## src/rtl/memory_access.sv

```systemverilog
// memory_access
//   MIPS memory stage sitting directly behind execute. Accepts the execute
//   result (effective address or ALU value) plus the rt store operand. It runs
//   a req/ack transaction against a variable-latency data memory, lane-selects
//   and extends load data, and returns a one-cycle write-back pulse.
//
// Ports
//   clock, reset          : single rising-edge clock, async active-high reset
//   valid_in / ready_out  : execute handshake; ready_out is high only in IDLE
//   insn                  : instruction word, opcode in insn[0:5] (big-endian)
//   addr_in               : address for memory ops, ALU result otherwise
//   store_data            : rt operand for SB/SH/SW
//   mem_req .. mem_byte_en: request to data memory, stable while in ACCESS
//   mem_ack, mem_rdata    : one-cycle acknowledge with read data
//   valid_out, result     : one-cycle write-back pulse and value
//   misalign_err          : qualifies valid_out, access was misaligned
//   timeout_err           : qualifies valid_out, memory never acknowledged
module memory_access #(
  parameter int unsigned TIMEOUT_CYCLES = 255,
  parameter int unsigned DATA_W         = 32
) (
  input  logic              clock,
  input  logic              reset,
  input  logic              valid_in,
  output logic              ready_out,
  input  logic [0:31]       insn,
  input  logic [0:DATA_W-1] addr_in,
  input  logic [0:DATA_W-1] store_data,
  output logic              mem_req,
  output logic              mem_we,
  output logic [0:DATA_W-1] mem_addr,
  output logic [0:DATA_W-1] mem_wdata,
  output logic [0:3]        mem_byte_en,
  input  logic              mem_ack,
  input  logic [0:DATA_W-1] mem_rdata,
  output logic              valid_out,
  output logic [0:DATA_W-1] result,
  output logic              misalign_err,
  output logic              timeout_err
);

  localparam logic [0:5] OP_LW  = 6'b100011;
  localparam logic [0:5] OP_SW  = 6'b101011;
  localparam logic [0:5] OP_LB  = 6'b100000;
  localparam logic [0:5] OP_LBU = 6'b100100;
  localparam logic [0:5] OP_SB  = 6'b101000;
  localparam logic [0:5] OP_SH  = 6'b101001;

  localparam logic [7:0] TIMEOUT_LIM = 8'(TIMEOUT_CYCLES);

  typedef enum logic {IDLE, ACCESS} state_t;

  state_t            state_q, state_d;
  logic [7:0]        count_q, count_d;
  logic [0:5]        op_q, op_d;
  logic [1:0]        lane_q, lane_d;
  logic              mem_we_q, mem_we_d;
  logic [0:DATA_W-1] mem_addr_q, mem_addr_d;
  logic [0:DATA_W-1] mem_wdata_q, mem_wdata_d;
  logic [0:3]        mem_byte_en_q, mem_byte_en_d;
  logic              valid_out_q, valid_out_d;
  logic [0:DATA_W-1] result_q, result_d;
  logic              misalign_q, misalign_d;
  logic              timeout_q, timeout_d;

  logic [0:5]        opcode;
  logic [1:0]        acc_lane;
  logic              acc_is_mem;
  logic              acc_is_store;
  logic              acc_misaligned;
  logic [0:3]        acc_be;
  logic [0:DATA_W-1] acc_wdata;
  logic [0:7]        ld_byte;
  logic [0:DATA_W-1] load_result;
  logic [7:0]        count_inc;
  logic              unused_insn;

  assign opcode      = insn[0:5];
  assign acc_lane    = addr_in[30:31];
  assign count_inc   = count_q + 8'd1;
  assign unused_insn = ^insn[6:31];

  // Decode the incoming instruction: memory-op class, alignment, lane enables
  // and lane-replicated store data so the memory sees the operand on every lane.
  always_comb begin
    acc_is_mem     = 1'b0;
    acc_is_store   = 1'b0;
    acc_misaligned = 1'b0;
    acc_be         = 4'b1111;
    acc_wdata      = store_data;
    case (opcode)
      OP_LW: begin
        acc_is_mem     = 1'b1;
        acc_misaligned = |acc_lane;
      end
      OP_SW: begin
        acc_is_mem     = 1'b1;
        acc_is_store   = 1'b1;
        acc_misaligned = |acc_lane;
      end
      OP_LB, OP_LBU: begin
        acc_is_mem = 1'b1;
      end
      OP_SB: begin
        acc_is_mem   = 1'b1;
        acc_is_store = 1'b1;
        acc_be       = 4'b1000 >> acc_lane;
        acc_wdata    = {4{store_data[24:31]}};
      end
      OP_SH: begin
        acc_is_mem     = 1'b1;
        acc_is_store   = 1'b1;
        acc_misaligned = acc_lane[0];
        acc_be         = acc_lane[1] ? 4'b0011 : 4'b1100;
        acc_wdata      = {2{store_data[16:31]}};
      end
      default: ;
    endcase
  end

  // Pick the addressed byte of the returned word (lane 0 is the MSB) and
  // extend it according to the latched opcode; stores write back zero.
  always_comb begin
    case (lane_q)
      2'd0:    ld_byte = mem_rdata[0:7];
      2'd1:    ld_byte = mem_rdata[8:15];
      2'd2:    ld_byte = mem_rdata[16:23];
      default: ld_byte = mem_rdata[24:31];
    endcase
    case (op_q)
      OP_LW:   load_result = mem_rdata;
      OP_LB:   load_result = {{24{ld_byte[0]}}, ld_byte};
      OP_LBU:  load_result = {24'h000000, ld_byte};
      default: load_result = '0;
    endcase
  end

  // Next-state and output logic. Result pulses are registered so they appear
  // the cycle after the accepting edge or the ack/timeout edge.
  always_comb begin
    state_d       = state_q;
    count_d       = count_q;
    op_d          = op_q;
    lane_d        = lane_q;
    mem_we_d      = mem_we_q;
    mem_addr_d    = mem_addr_q;
    mem_wdata_d   = mem_wdata_q;
    mem_byte_en_d = mem_byte_en_q;
    valid_out_d   = 1'b0;
    misalign_d    = 1'b0;
    timeout_d     = 1'b0;
    result_d      = result_q;
    case (state_q)
      IDLE: begin
        if (valid_in) begin
          if (!acc_is_mem) begin
            valid_out_d = 1'b1;
            result_d    = addr_in;
          end else if (acc_misaligned) begin
            valid_out_d = 1'b1;
            misalign_d  = 1'b1;
            result_d    = addr_in;
          end else begin
            state_d       = ACCESS;
            count_d       = 8'd0;
            op_d          = opcode;
            lane_d        = acc_lane;
            mem_we_d      = acc_is_store;
            mem_addr_d    = {addr_in[0:29], 2'b00};
            mem_wdata_d   = acc_wdata;
            mem_byte_en_d = acc_be;
          end
        end
      end
      ACCESS: begin
        if (mem_ack || (count_inc == TIMEOUT_LIM)) begin
          // Ack wins over a timeout landing on the same edge.
          state_d       = IDLE;
          count_d       = 8'd0;
          valid_out_d   = 1'b1;
          timeout_d     = !mem_ack;
          result_d      = mem_ack ? load_result : '0;
          mem_we_d      = 1'b0;
          mem_addr_d    = '0;
          mem_wdata_d   = '0;
          mem_byte_en_d = 4'b0000;
        end else begin
          count_d = count_inc;
        end
      end
      default: state_d = IDLE;
    endcase
  end

  // State register; reset drops any transaction in flight without a pulse.
  always_ff @(posedge clock or posedge reset) begin
    if (reset) begin
      state_q       <= IDLE;
      count_q       <= 8'd0;
      op_q          <= 6'b000000;
      lane_q        <= 2'd0;
      mem_we_q      <= 1'b0;
      mem_addr_q    <= '0;
      mem_wdata_q   <= '0;
      mem_byte_en_q <= 4'b0000;
      valid_out_q   <= 1'b0;
      result_q      <= '0;
      misalign_q    <= 1'b0;
      timeout_q     <= 1'b0;
    end else begin
      state_q       <= state_d;
      count_q       <= count_d;
      op_q          <= op_d;
      lane_q        <= lane_d;
      mem_we_q      <= mem_we_d;
      mem_addr_q    <= mem_addr_d;
      mem_wdata_q   <= mem_wdata_d;
      mem_byte_en_q <= mem_byte_en_d;
      valid_out_q   <= valid_out_d;
      result_q      <= result_d;
      misalign_q    <= misalign_d;
      timeout_q     <= timeout_d;
    end
  end

  assign ready_out    = (state_q == IDLE);
  assign mem_req      = (state_q == ACCESS);
  assign mem_we       = mem_we_q;
  assign mem_addr     = mem_addr_q;
  assign mem_wdata    = mem_wdata_q;
  assign mem_byte_en  = mem_byte_en_q;
  assign valid_out    = valid_out_q;
  assign result       = result_q;
  assign misalign_err = misalign_q;
  assign timeout_err  = timeout_q;

endmodule

```

## config.mk

```make
export PLATFORM = ihp-sg13g2
export DESIGN_NAME = memory_access
export DESIGN_NICKNAME = d
export VERILOG_FILES = /design/src/rtl/memory_access.sv
export SDC_FILE = /design/constraint.sdc
export NUM_CORES = 1
export LEC_CHECK = 0
export BUFFER_PORTS_ARGS = -buffer_cell sg13g2_buf_2
export CAP_MARGIN = 20
export CORE_UTILIZATION = 55
export CTS_BUF_LIST = sg13g2_buf_2 sg13g2_buf_4 sg13g2_buf_8
export DETAILED_ROUTE_END_ITERATION = 16
export HOLD_SLACK_MARGIN = 0.12
export PLACE_DENSITY = 0.87
export RECOVER_POWER = 50
export SYNTH_ARGS = -nofsm -noshare
export SYNTH_HDL_FRONTEND = slang
export SYNTH_SLANG_ARGS = --single-unit
```

## constraint.sdc

```tcl
create_clock -name clock -period 4.8 [get_ports clock]
set_clock_uncertainty 0.15 [all_clocks]
set_input_delay 0.96 -clock clock [delete_from_list [all_inputs] [get_ports clock]]
set_output_delay 0.96 -clock clock [all_outputs]
set_load 0.05 [all_outputs]
```

-- Word-level counts from Yosys, hierarchy flattened
Index checks and enable logic that the tools add are counted.
- register bits: 121
- input bits: 132
- output and inout port bits: 106
- logic and storage cells: 97
- add/subtract/negate cells: 1
- eq/ne operators: 17
- shift-type cells: 1
- multiplexer cells: 53
- bitwise operators: 2
- reductions and logical operators: 11
- operators with widths (operator ; count):
    $mux W32 ; 12
    $pmux W32 S2 ; 4
    $pmux W32 S3 ; 1
    $eq A6 B6 Y1 const B ; 9
    $mux W8 ; 4
    $pmux W8 S3 ; 1
    $mux W4 ; 5
    $mux W1 ; 19
    $pmux W4 S2 ; 2
    $pmux W8 S2 ; 1
    $add A8 B1 Y8 const B ; 1
    $eq A8 B8 Y1 const B ; 1
    $pmux W1 S2 ; 4
    $reduce_and A4 Y1 ; 2
    $reduce_and A3 Y1 ; 2
    $reduce_or A6 Y1 ; 1
    $ne A2 B1 Y1 const B ; 2
    $ne A2 B2 Y1 const B ; 2
    $reduce_or A2 Y1 ; 2
    $shr A4 B2 Y4 const A ; 1
    $ne A3 B2 Y1 const B ; 1
    $reduce_or A3 Y1 ; 1
    $eq A2 B1 Y1 const B ; 1
    $eq A2 B2 Y1 const B ; 1
    4 further kinds ; 5

-- Longest topological paths before layout
Gate-level depths: netlist (run 1).
- word-level depth: 7
- mapped depth: 9
- depth with buffers taken out: 5

-- Worst setup path after synthesis (run 1)
No wires, ideal clock.
- kind: input -> register
- start: input insn[1] (netlist bit)
- end: register mem_addr_q, in the netlist mem_addr[0]
- setup time: 118 ps
- arrival time: 1960 ps
- data required time: 4532 ps
- path slack: 2571 ps
- stages: 9
- path buffers: 4
- cell sequence: nand2b_2 > buf_8 > or4_1 > and4_1 > buf_4 > o21ai_1 > buf_8 > buf_16 > a21o_1
- longest elaborated chain between the ends: 5
- elaborated cells on any way between the ends: 13
- classes of those cells: 8 x eq/ne; 2 x mux; 3 x reduce/logical
- ends and longest elaborated chain (what ; RTL line ; source):
    start: declaration ; 26 ; input logic [0:31] insn,
    $eq A6 B6 Y1 ; 91 ; case (opcode)
    $reduce_or A2 Y1 (no line) or $reduce_or A6 Y1 (tied branches) ; -- ;
    $pmux W1 S2 or $mux W1 (tied branches) ; 91 ;
    $ne A2 B2 Y1 (no line) or $ne A2 B1 Y1 (tied branches) ; -- ;
    $reduce_and A4 Y1 (no line) * ; -- ;
    end signal: assignment ; 216 ; mem_addr_q <= mem_addr_d;
    end: declaration ; 58 ; logic [0:DATA_W-1] mem_addr_q, mem_addr_d;
Mark *: on every way between the ends. The rest lies on a longest branch, timed or not.
A chain may end at the register's enable or synchronous reset.

-- Final worst setup path (run 1)
- start: input insn[1] (netlist bit)
- end: register result_q, in the netlist result[12]
- longest elaborated chain between the ends: 6
- elaborated cells on any way between the ends: 15
- classes of those cells: 7 x eq/ne; 5 x mux; 3 x reduce/logical
- ends and longest elaborated chain (what ; RTL line ; source):
    $eq A6 B6 Y1 ; 91 ;
    $reduce_or A6 Y1 (no line) ; -- ;
    $mux W1 ; 91 ;
    $mux W32 ; 156 ; if (!acc_is_mem) begin
    $mux W32 ; 155 ; if (valid_in) begin
    $pmux W32 S2 ; 153 ; case (state_q)
    end signal: assignment ; 220 ; result_q <= result_d;
    end: declaration ; 62 ; logic [0:DATA_W-1] result_q, result_d;
Parallel ways exist; a longest one is shown, timed or not. The select of a mux whose other input is x is not followed.

==> results.ini, run 1 <==
[drt]
ant_nets = 0
drt-initial-drc-count = 431
wl_um = 30030
drt_drc_violations_left = 0
firstDrtPassIters = 5
dr_total_vias = 6062
routedWlPerCell_um = 32.67
routed_via_density = 6.596

[floorplan]
start_util = 0.5708
die_h_um = 179.8
io_pins = 238
coreArea_um2 = 20210
dieArea_um2 = 32330
num_rows = 37
die_x_um = 179.8
tapCellCount = 0

[timing]
hold_viol = 0
max_slew.worst_pin.slew_ps = 891.0
finalCriticalPeriod_ps = 2948
setup_violations = 0
max_slew_margin = 0.6446
drv_fanout = 1
fmax_mhz = 339.2
drv_slew = 0
grt_setup_unrepaired = no
setup_tns_ps = 0
fin_crit_sh = 0.6142

[power]
switchingPower_uw = 897.1
p_clk_frac = 0.322
combinationalPowerShare = 0.194
ir_drop_mv = 2.777
netSwitchingFraction = 0.2614
leakage_nw = 480.9
sequentialPowerShare = 0.484
power_density_nw_per_um2 = 241.6
cell_internal_pwr_mw = 2.534

[placement]
numPlacedInstances = 861
place.gp.congestion = 0.5832
io_buffer_count = 209
post-dp-hpwl_um = 23590

[cts]
cts_tree = done
cts_made_buffers = 49
cts_setup_buffers = 0
cts_sinks = 119
cts_resized = 0
cts.clk_slew.worst_paths_ps = 20
clock_latency_ps = 300
hold_buffers = 0
clockBufferDepth = 3
root_buffer = buf_8
cts-htree-levels = 5

[synth]
netlist_area_um2 = 11530
synthFlopType = dfrbpq_1
synth_common_cells = dfrbpq_1 (119), nand2_1 (79), mux2_1 (67)
synth-seq-cells = 119
synth_top_area_share = 0.5055
yosys.area.top_type = dfrbpq_1
syn_area_per_cell_um2 = 18.25
synth_most_common_cell = dfrbpq_1
ys_seq_area_frac = 0.5055
yosys_warnings = 1
synth_area_leaders = dfrbpq_1 (51%), mux2_1 (11%), a21o_1 (5.5%), nand2_1 (5.0%), a22oi_1 (4.2%)
ys_types = 32
syn_inst = 632

[setup_path]
cp.arrival_ps = 2970
end_kind = flop
critPathLaunchType = primary input
crit_type = primary input to flop
worstPathMaxFanout = 8
required_ps = 4830

[status]
failed_checks = fanout limit
outcome = complete, but fails checks

[min_path]
hold_path_class = flop to flop

[grt]
grt_pass1_vias = 6159
overflow = 0
track_usage = 0.1224
antenna_found_initial = 0
grt_max_degree = 17
grt_pass1_wl_um = 44420

[flow_run]
cap_violations = 0

[final_layout]
syn2layout_area_growth_pct = 23.12
drive_gt1_frac = 0.1730
antenna_cells = 0
final_cells = 919
layout.nets = 1044

[metrics by stage]
stage                     power, mW  area [um^2]  setup WS [ps]  hold slack [ps]  utilization
after floorplan               2.149        11540           1443            114.6            -
after global placement        2.338        13190           1774            126.4       0.6528
after detailed placement      2.365        13190           1664            127.4       0.6528
after CTS                     3.466        14400           1957            133.7       0.7124
after global routing          3.537        14200           1744            146.2       0.7028
final                         3.431        14200           1852            138.7       0.7028
[path summary, 6_finish.rpt]
path                                  from       endpoint  slack [ps]  depth (start not counted)
worst max-delay path               insn[1]     result[12]        1850                          9
worst min-delay path               op_q[1]        op_q[1]         140                          1
worst max register to register  count_q[4]     result[12]        2420                          7
worst min register to register     op_q[1]        op_q[1]         140                          1
max in group asynchronous            reset  mem_wdata[18]        2610                          6
min in group asynchronous            reset   mem_addr[25]         860                          2
[power by group through the flow]
stage,logic (mW),registers [mW],clock network [mW]
finish,0.667,1.66,1.10
global route,0.706,1.67,1.16
CTS,0.703,1.66,1.10
detailed placement,0.698,1.67,0
global placement,0.680,1.66,0
floorplan,0.243,1.91,0
[flip-flops by register name (all words and copies together), names as in the netlist]
register	cells
mem_req	1
count_q	8
result	32
mem_we	1
op_q	6
valid_out	1
mem_wdata	32
lane_q	2
timeout_err	1
mem_addr	30
misalign_err	1
mem_byte_en	4
[final cells by class]
cell class / count / area (um^2)
flip-flops and latches: 119 / 5830
clock inverters: 9 / 48.99
fillers: 922 / 6006
multi-input cells: 442 / 4826
clock buffers: 49 / 1156
tie cells: 2 / 14.52
repair buffers: 282 / 2237
inverters: 16 / 88.91
[layout by cell type, fill, tap and decap left out]
| cell type | netlist | layout |
|---|---|---|
| buf_1 | 23 | 177 |
| dfrbpq_1 | 119 | 119 |
| buf_2 | 17 | 105 |
| nand2_1 | 79 | 79 |
| mux2_1 | 67 | 67 |
| a21o_1 | 50 | 50 |
| nand3_1 | 50 | 50 |
| buf_8 | 4 | 49 |
| a22oi_1 | 45 | 45 |
| and2_1 | 34 | 34 |
| inv_1 | 15 | 24 |
| o21ai_1 | 23 | 23 |
| nor2_1 | 23 | 23 |
| a21oi_1 | 16 | 16 |
| nor2b_1 | 11 | 11 |
| nor3_1 | 9 | 9 |
| nand2b_1 | 6 | 7 |
| nand4_1 | 4 | 4 |
| nor4_1 | 4 | 4 |
| or2_1 | 4 | 4 |
| nand3b_1 | 3 | 3 |
| or4_1 | 3 | 3 |
| or3_1 | 3 | 3 |
| and4_1 | 2 | 2 |
| nor4_2 | 2 | 2 |
| tielo | 1 | 2 |
| nand2b_2 | 2 | 1 |
| inv_2 | 1 | 1 |
| nor3_2 | 1 | 1 |
| mux4_1 | 1 | 1 |
[critical path, stage by stage]
cell,delay [ps]
buf_2,60
nand2b_1,190
buf_1,160
nor4_1,260
nor3_1,80
o21ai_1,450
buf_1,320
buf_1,270
mux2_1,220
[per-layer routing]
metal / track usage / routed length [um] / vias up / share of wire
Metal4: 0.007270 / 1946 / 2 / 0.065
Metal3: 0.1857 / 13020 / 309 / 0.43
Metal1: - / - / 2878 / -
Metal5: 0 / 28 / - / 0.00093
Metal2: 0.3105 / 15030 / 2873 / 0.50
[cell families (layout without fill, tap and decap cells)]
group | count (synthesis) | in the layout | synth area share
buffers and inverters | 70 | 356 | 0.07505
flip-flops | 119 | 119 | 0.5055
AND/OR/NAND/NOR | 240 | 240 | 0.1820
multiplexers | 68 | 68 | 0.1087
other | 1 | 2 | 0.0006293
AO/OA/AOI/OAI | 134 | 134 | 0.1281
(Power assumes the default switching activity.)
==> inputs of run 2 (changes only) <==
- CORE_UTILIZATION: 55 -> 48
- PLACE_DENSITY: 0.87 -> 0.8
- clock period: 4.8 -> 2.7 ns (I/O delays scaled with it)
==> run 2 against run 1 <==
Compared with the run above: non-clock buffer count rose by 8; the run still ends with fanout limit unresolved; critical endpoint is now result[19]; register-to-register slack worse by 1600 ps; combinational power increased by 81%; die area rose by 12%.
==> results.ini, run 2 (same netlist as run 1, synthesis figures left out) <==
[status]
failed_checks = fanout limit
outcome = complete, but fails checks

[setup_path]
crit_type = primary input to flop
r2r_cells = 9  ; +2
rr_startpoint = mem_req
r2r_end = mem_addr[22]
rrSetupSlack_ps = 820  ; -1600 ps
required_ps = 2730  ; -2100 ps
cp.arrival_ps = 2040  ; -930 ps
end_kind = flop
worstPathMaxFanout = 8  ; unchanged
critPathLaunchType = primary input

[final_layout]
syn2layout_area_growth_pct = 24.51
utilization = 0.6145  ; -0.08827
multi_input_area_um2 = 4826  ; unchanged
drive_gt1_frac = 0.2319  ; +0.05892
n_fill_cell = 1250  ; +36%
layout.nets = 1052  ; +0.77%
regArea_um2 = 5830  ; unchanged
stdcell_area_um2 = 14360  ; +1.1%
layout_commonest_cell = buf_2
antenna_cells = 0  ; unchanged
layout_common_cells = buf_2 (162), buf_1 (128), dfrbpq_1 (119), nand2_1 (79), mux2_1 (67)

[cts]
clockBufferDepth = 3  ; unchanged
cts_made_buffers = 49  ; unchanged
clock_latency_ps = 300  ; about the same
cts-htree-levels = 5  ; unchanged
cts_sinks = 119  ; unchanged
cts_resized = 0  ; unchanged
cts_setup_buffers = 0  ; unchanged
root_buffer = buf_8
cts.clk_slew.worst_paths_ps = 20  ; about the same
hold_buffers = 0  ; unchanged
cts_tree = done

[timing]
fin_crit_sh = 0.7423
hold_viol = 0  ; unchanged
drv_fanout = 1  ; unchanged
drv_slew = 0  ; unchanged
fmax_mhz = 499.0
max_slew.worst_pin.slew_ps = 437.2  ; -453.9 ps
max_slew_margin = 0.8257  ; +0.1810
finalCriticalPeriod_ps = 2004
fin_hold_ws_ps = 137.3  ; -1.493 ps
setup_violations = 0  ; unchanged
grt_setup_unrepaired = no
setup_tns_ps = 0  ; unchanged

[floorplan]
die_x_um = 190.0  ; +5.7%
io_pins = 238  ; unchanged
coreArea_um2 = 23370  ; +16%
tapCellCount = 0  ; unchanged
die_h_um = 190.0  ; +5.7%
start_util = 0.4936  ; -0.07724
num_rows = 40  ; +8.1%
dieArea_um2 = 36110  ; +12%

[drt]
routed_via_density = 6.238  ; -5.4%
drt-initial-drc-count = 420  ; -2.6%
routedWlPerCell_um = 30.91  ; -5.4%
ant_nets = 0  ; unchanged
drt_drc_violations_left = 0  ; unchanged
dr_total_vias = 5783  ; -4.6%
firstDrtPassIters = 5  ; unchanged
wl_um = 28660  ; -4.6%

[min_path]
worstHoldStart = op_q[1]
hold_end = op_q[1]
hold_path_class = flop to flop
holdPathStages = 1  ; unchanged

[grt]
antenna_found_initial = 0  ; unchanged
grt_max_degree = 17  ; unchanged
grt_pass1_wl_um = 42410  ; -4.5%
grt_pass1_vias = 5831  ; -5.3%
track_usage = 0.1049  ; -0.01752
overflow = 0  ; unchanged

[power]
ir_drop_mv = 3.920  ; +41%
power_density_nw_per_um2 = 425.1  ; +76%
leakage_nw = 653.9  ; +36%

[placement]
place_area_um2 = 13260  ; +0.50%
post-dp-hpwl_um = 22750  ; -3.6%
place.gp.congestion = 0.5453  ; -6.5%
io_buffer_count = 209  ; unchanged

[flow_run]
cap_violations = 0  ; unchanged

-- run 2: cell count changes in the layout (fill, tap and decap cells not counted) --
cell,change
inv_2,-1
buf_1,-49
buf_2,+57
inv_1,+1
-- run 2: critical path, cell delays in order --
cell	delay [ps]
buf_2	60
nand2b_1	170
buf_1	160
nor4_1	270
nor3_1	90
o21ai_1	110
buf_2	160
buf_1	250
mux2_1	220
-- run 2: metrics by stage --
stage | setup slack (ps) | total power, mW | cells
floorplan | 758.6 | 3.811 | 633
global placement | 467.4 | 4.171 | 869
detailed placement | 444.8 | 4.193 | 869
CTS | 769.9 | 6.154 | 927
global route | 611.2 | 6.312 | 927
finish | 695.9 | 6.105 | 927
-- run 2: worst max path at each step --
stage / to / slack, ps / start / cells after the start
after floorplan: count_q[0] / 760 / reset / 1
after CTS: mem_addr[20] / 770 / insn[1] / 10
final: result[19] / 700 / insn[1] / 9
after global routing: mem_addr[20] / 610 / insn[1] / 10
after global placement: mem_addr[20] / 470 / insn[1] / 10
after detailed placement: mem_addr[19] / 440 / insn[1] / 10
-- run 2: cell type report --
| cell class | instances | area share |
|---|---|---|
| clock inverter | 9 | 0.003411 |
| clock buffer | 49 | 0.08048 |
| multi-input combinational | 442 | 0.3361 |
| timing repair buffer | 290 | 0.1670 |
| sequential | 119 | 0.4059 |
| inverter | 16 | 0.006064 |
| tie | 2 | 0.001011 |
-- run 2: layer usage --
layer / vias to the layer above / track usage / wire length (um)
Metal5: - / 0 / 0
Metal4: 0 / 0.001606 / 1252
Metal3: 219 / 0.1586 / 12290
Metal2: 2668 / 0.2721 / 15120
Metal1: 2896 / - / -
-- run 2: where the power goes --
part / switching, mW / total (mW) / internal (mW)
Sequential: 0.137 / 2.94 / 2.81
Clock: 0.623 / 1.96 / 1.33
Combinational: 0.803 / 1.21 / 0.402
==> inputs of run 3 (changes only) <==
- CORE_UTILIZATION: 48 -> 53
- PLACE_DENSITY: 0.8 -> 0.84
- clock period: 2.7 -> 1.91 ns (I/O delays scaled with it)
==> run 3 against run 2 <==
Compared with the run above: the flow still finishes with violations (fanout limit); largest power group unchanged; count of clock-buffer cells in the layout stayed put; design area is 0.53% higher; critical path depth is 2 lower.
==> results.ini, run 3 (same netlist as run 1, synthesis figures left out) <==
[status]
outcome = complete, but fails checks
failed_checks = fanout limit

[drt]
routedWlPerCell_um = 31.70  ; +2.6%
metal4WireLength_um = 1685  ; +35%
routed_via_density = 6.445  ; +3.3%
wl_um = 29610  ; +3.3%
ant_nets = 0  ; unchanged
metal2Wirelength_um = 14950  ; -1.1%
dr_wl_metal3_um = 12980  ; +5.6%
dr_total_vias = 6020  ; +4.1%
firstDrtPassIters = 4  ; -1
drt_drc_violations_left = 0  ; unchanged
drt-initial-drc-count = 455  ; +8.3%

[timing]
hold_viol = 0  ; unchanged
setup_tns_ps = 0  ; unchanged
setup_violations = 0  ; unchanged
max_slew_margin = 0.8017  ; -0.02398
grt_setup_unrepaired = no
drv_fanout = 1  ; unchanged
fin_ws_ps = 202.1  ; -493.8 ps
fmax_mhz = 585.5
fin_crit_sh = 0.8942
fin_hold_ws_ps = 140.3  ; +3.036 ps
finalCriticalPeriod_ps = 1708
max_slew.worst_pin.slew_ps = 497.3  ; +60.13 ps
drv_slew = 0  ; unchanged

[floorplan]
die_h_um = 182.5  ; -3.9%
dieArea_um2 = 33310  ; -7.7%
tapCellCount = 0  ; unchanged
die_x_um = 182.5  ; -3.9%
num_rows = 38  ; -5.0%
io_pins = 238  ; unchanged
coreArea_um2 = 21100  ; -9.7%
start_util = 0.5467  ; +0.05314

[placement]
post-dp-hpwl_um = 23590  ; +3.7%
place.gp.congestion = 0.5671  ; +4.0%
io_buffer_count = 209  ; unchanged
post-place-ws_ps = 40.92  ; -403.9 ps

[final_layout]
syn2layout_area_growth_pct = 25.17
layout.nets = 1059  ; +0.67%
layout_common_cells = buf_2 (166), buf_1 (129), dfrbpq_1 (119), nand2_1 (79), mux2_1 (67)
n_fill_cell = 996  ; -20%
drive_gt1_frac = 0.2366  ; +0.004686
layout_commonest_cell = buf_2
antenna_cells = 0  ; unchanged

[cts]
cts_resized = 0  ; unchanged
clock_latency_ps = 300  ; about the same
clockBufferDepth = 3  ; unchanged
cts_sinks = 119  ; unchanged
cts_setup_buffers = 0  ; unchanged
cts_tree = done
cts.clk_slew.worst_paths_ps = 20  ; about the same
cts-htree-levels = 5  ; unchanged
cts_made_buffers = 49  ; unchanged
root_buffer = buf_8

[grt]
grt_max_degree = 17  ; unchanged
antenna_found_initial = 0  ; unchanged
track_usage = 0.1186  ; +0.01368
grt_pass1_vias = 6149  ; +5.5%
grt_pass1_wl_um = 44780  ; +5.6%
overflow = 0  ; unchanged

[setup_path]
crit_type = flop to flop
path_cells = nand4_1 -> nor4_2 -> o21ai_1 -> o21ai_1 -> buf_4 -> buf_1 -> mux2_1
critPathLaunchType = flop
cp_slowest_cell = nor4_2
cpPeakStageDelay_ps = 280  ; about the same
end_kind = flop
cp.arrival_ps = 1730  ; -310 ps
required_ps = 1940  ; -790 ps
worstPathMaxFanout = 8  ; unchanged
crit_path_frequent_cell = o21ai_1

[power]
power_density_nw_per_um2 = 600.1  ; +41%
leakage_nw = 525.0  ; -20%
ir_drop_mv = 6.717  ; +71%

[min_path]
hold_path_class = flop to flop

[flow_run]
cap_violations = 0  ; unchanged

==> run 3: cell count changes in the layout (fill, tap and decap cells not counted), sizes merged <==
cell	previous run	this run
buf	339	345
dlygate4sd3	0	1
==> run 3: per-layer routing <==
metal	GRT usage	part of all wire	vias to the layer above
Metal3	0.1831	0.44	276
Metal1	-	-	2907
Metal5	0	0	-
Metal2	0.2973	0.50	2837
Metal4	0.007408	0.057	0
==> run 3: path summary, 6_finish.rpt <==
kind / from / to / slack (ps) / cells past startpoint
setup / recovery: count_q[4] / result[2] / 200 / 7
hold / removal: op_q[1] / op_q[1] / 140 / 1
hold reg to reg: op_q[1] / op_q[1] / 140 / 1
max in group asynchronous: reset / mem_addr[5] / 760 / 4
min in group asynchronous: reset / mem_addr[17] / 410 / 3
setup reg to reg: count_q[4] / result[2] / 200 / 7
==> run 3: what timing repair did <==
| action | CTS | global route |
|---|---|---|
| hold buffers | 1 | 0 |
| setup endpoints to repair | 0 | 0 |
| hold endpoints to repair | 1 | 0 |
==> run 3: layout make-up <==
cell class	instances	area (um^2)	share of cell area
clock buffers	49	1156	0.08005
clock inverters	9	48.99	0.003393
inverters	16	88.91	0.006158
multi-input cells	442	4826	0.3343
flip-flops and latches	119	5830	0.4038
tie cells	2	14.52	0.001005
repair buffers	297	2473	0.1713
==> run 3: power by group <==
part           switching [mW]  internal [mW]
logic                    1.15          0.572
registers               0.203           3.97
clock network           0.889           1.89
total                    2.24           6.42
==> run 3: worst max-delay path: cells and delay by family, from the launching register on <==
| kind | cells | cell delay (ps) |
|---|---|---|
| AND/OR/NAND/NOR | 2 | 430 |
| buffers and inverters | 2 | 340 |
| AO/OA/AOI/OAI | 2 | 230 |
| flip-flops | 1 | 220 |
| multiplexers | 1 | 210 |
==> run 3: metrics by stage <==
stage / instances / total power [mW] / cell area, um^2 / utilization
2_1_floorplan: 633 / 5.388 / 11540 / -
3_3_place_gp: 875 / 5.892 / 13320 / 0.6311
4_1_cts: 934 / 8.720 / 14540 / 0.6890
5_1_grt: 934 / 8.936 / 14440 / 0.6843
3_5_place_dp: 875 / 5.943 / 13320 / 0.6311
6_report: 934 / 8.664 / 14440 / 0.6843
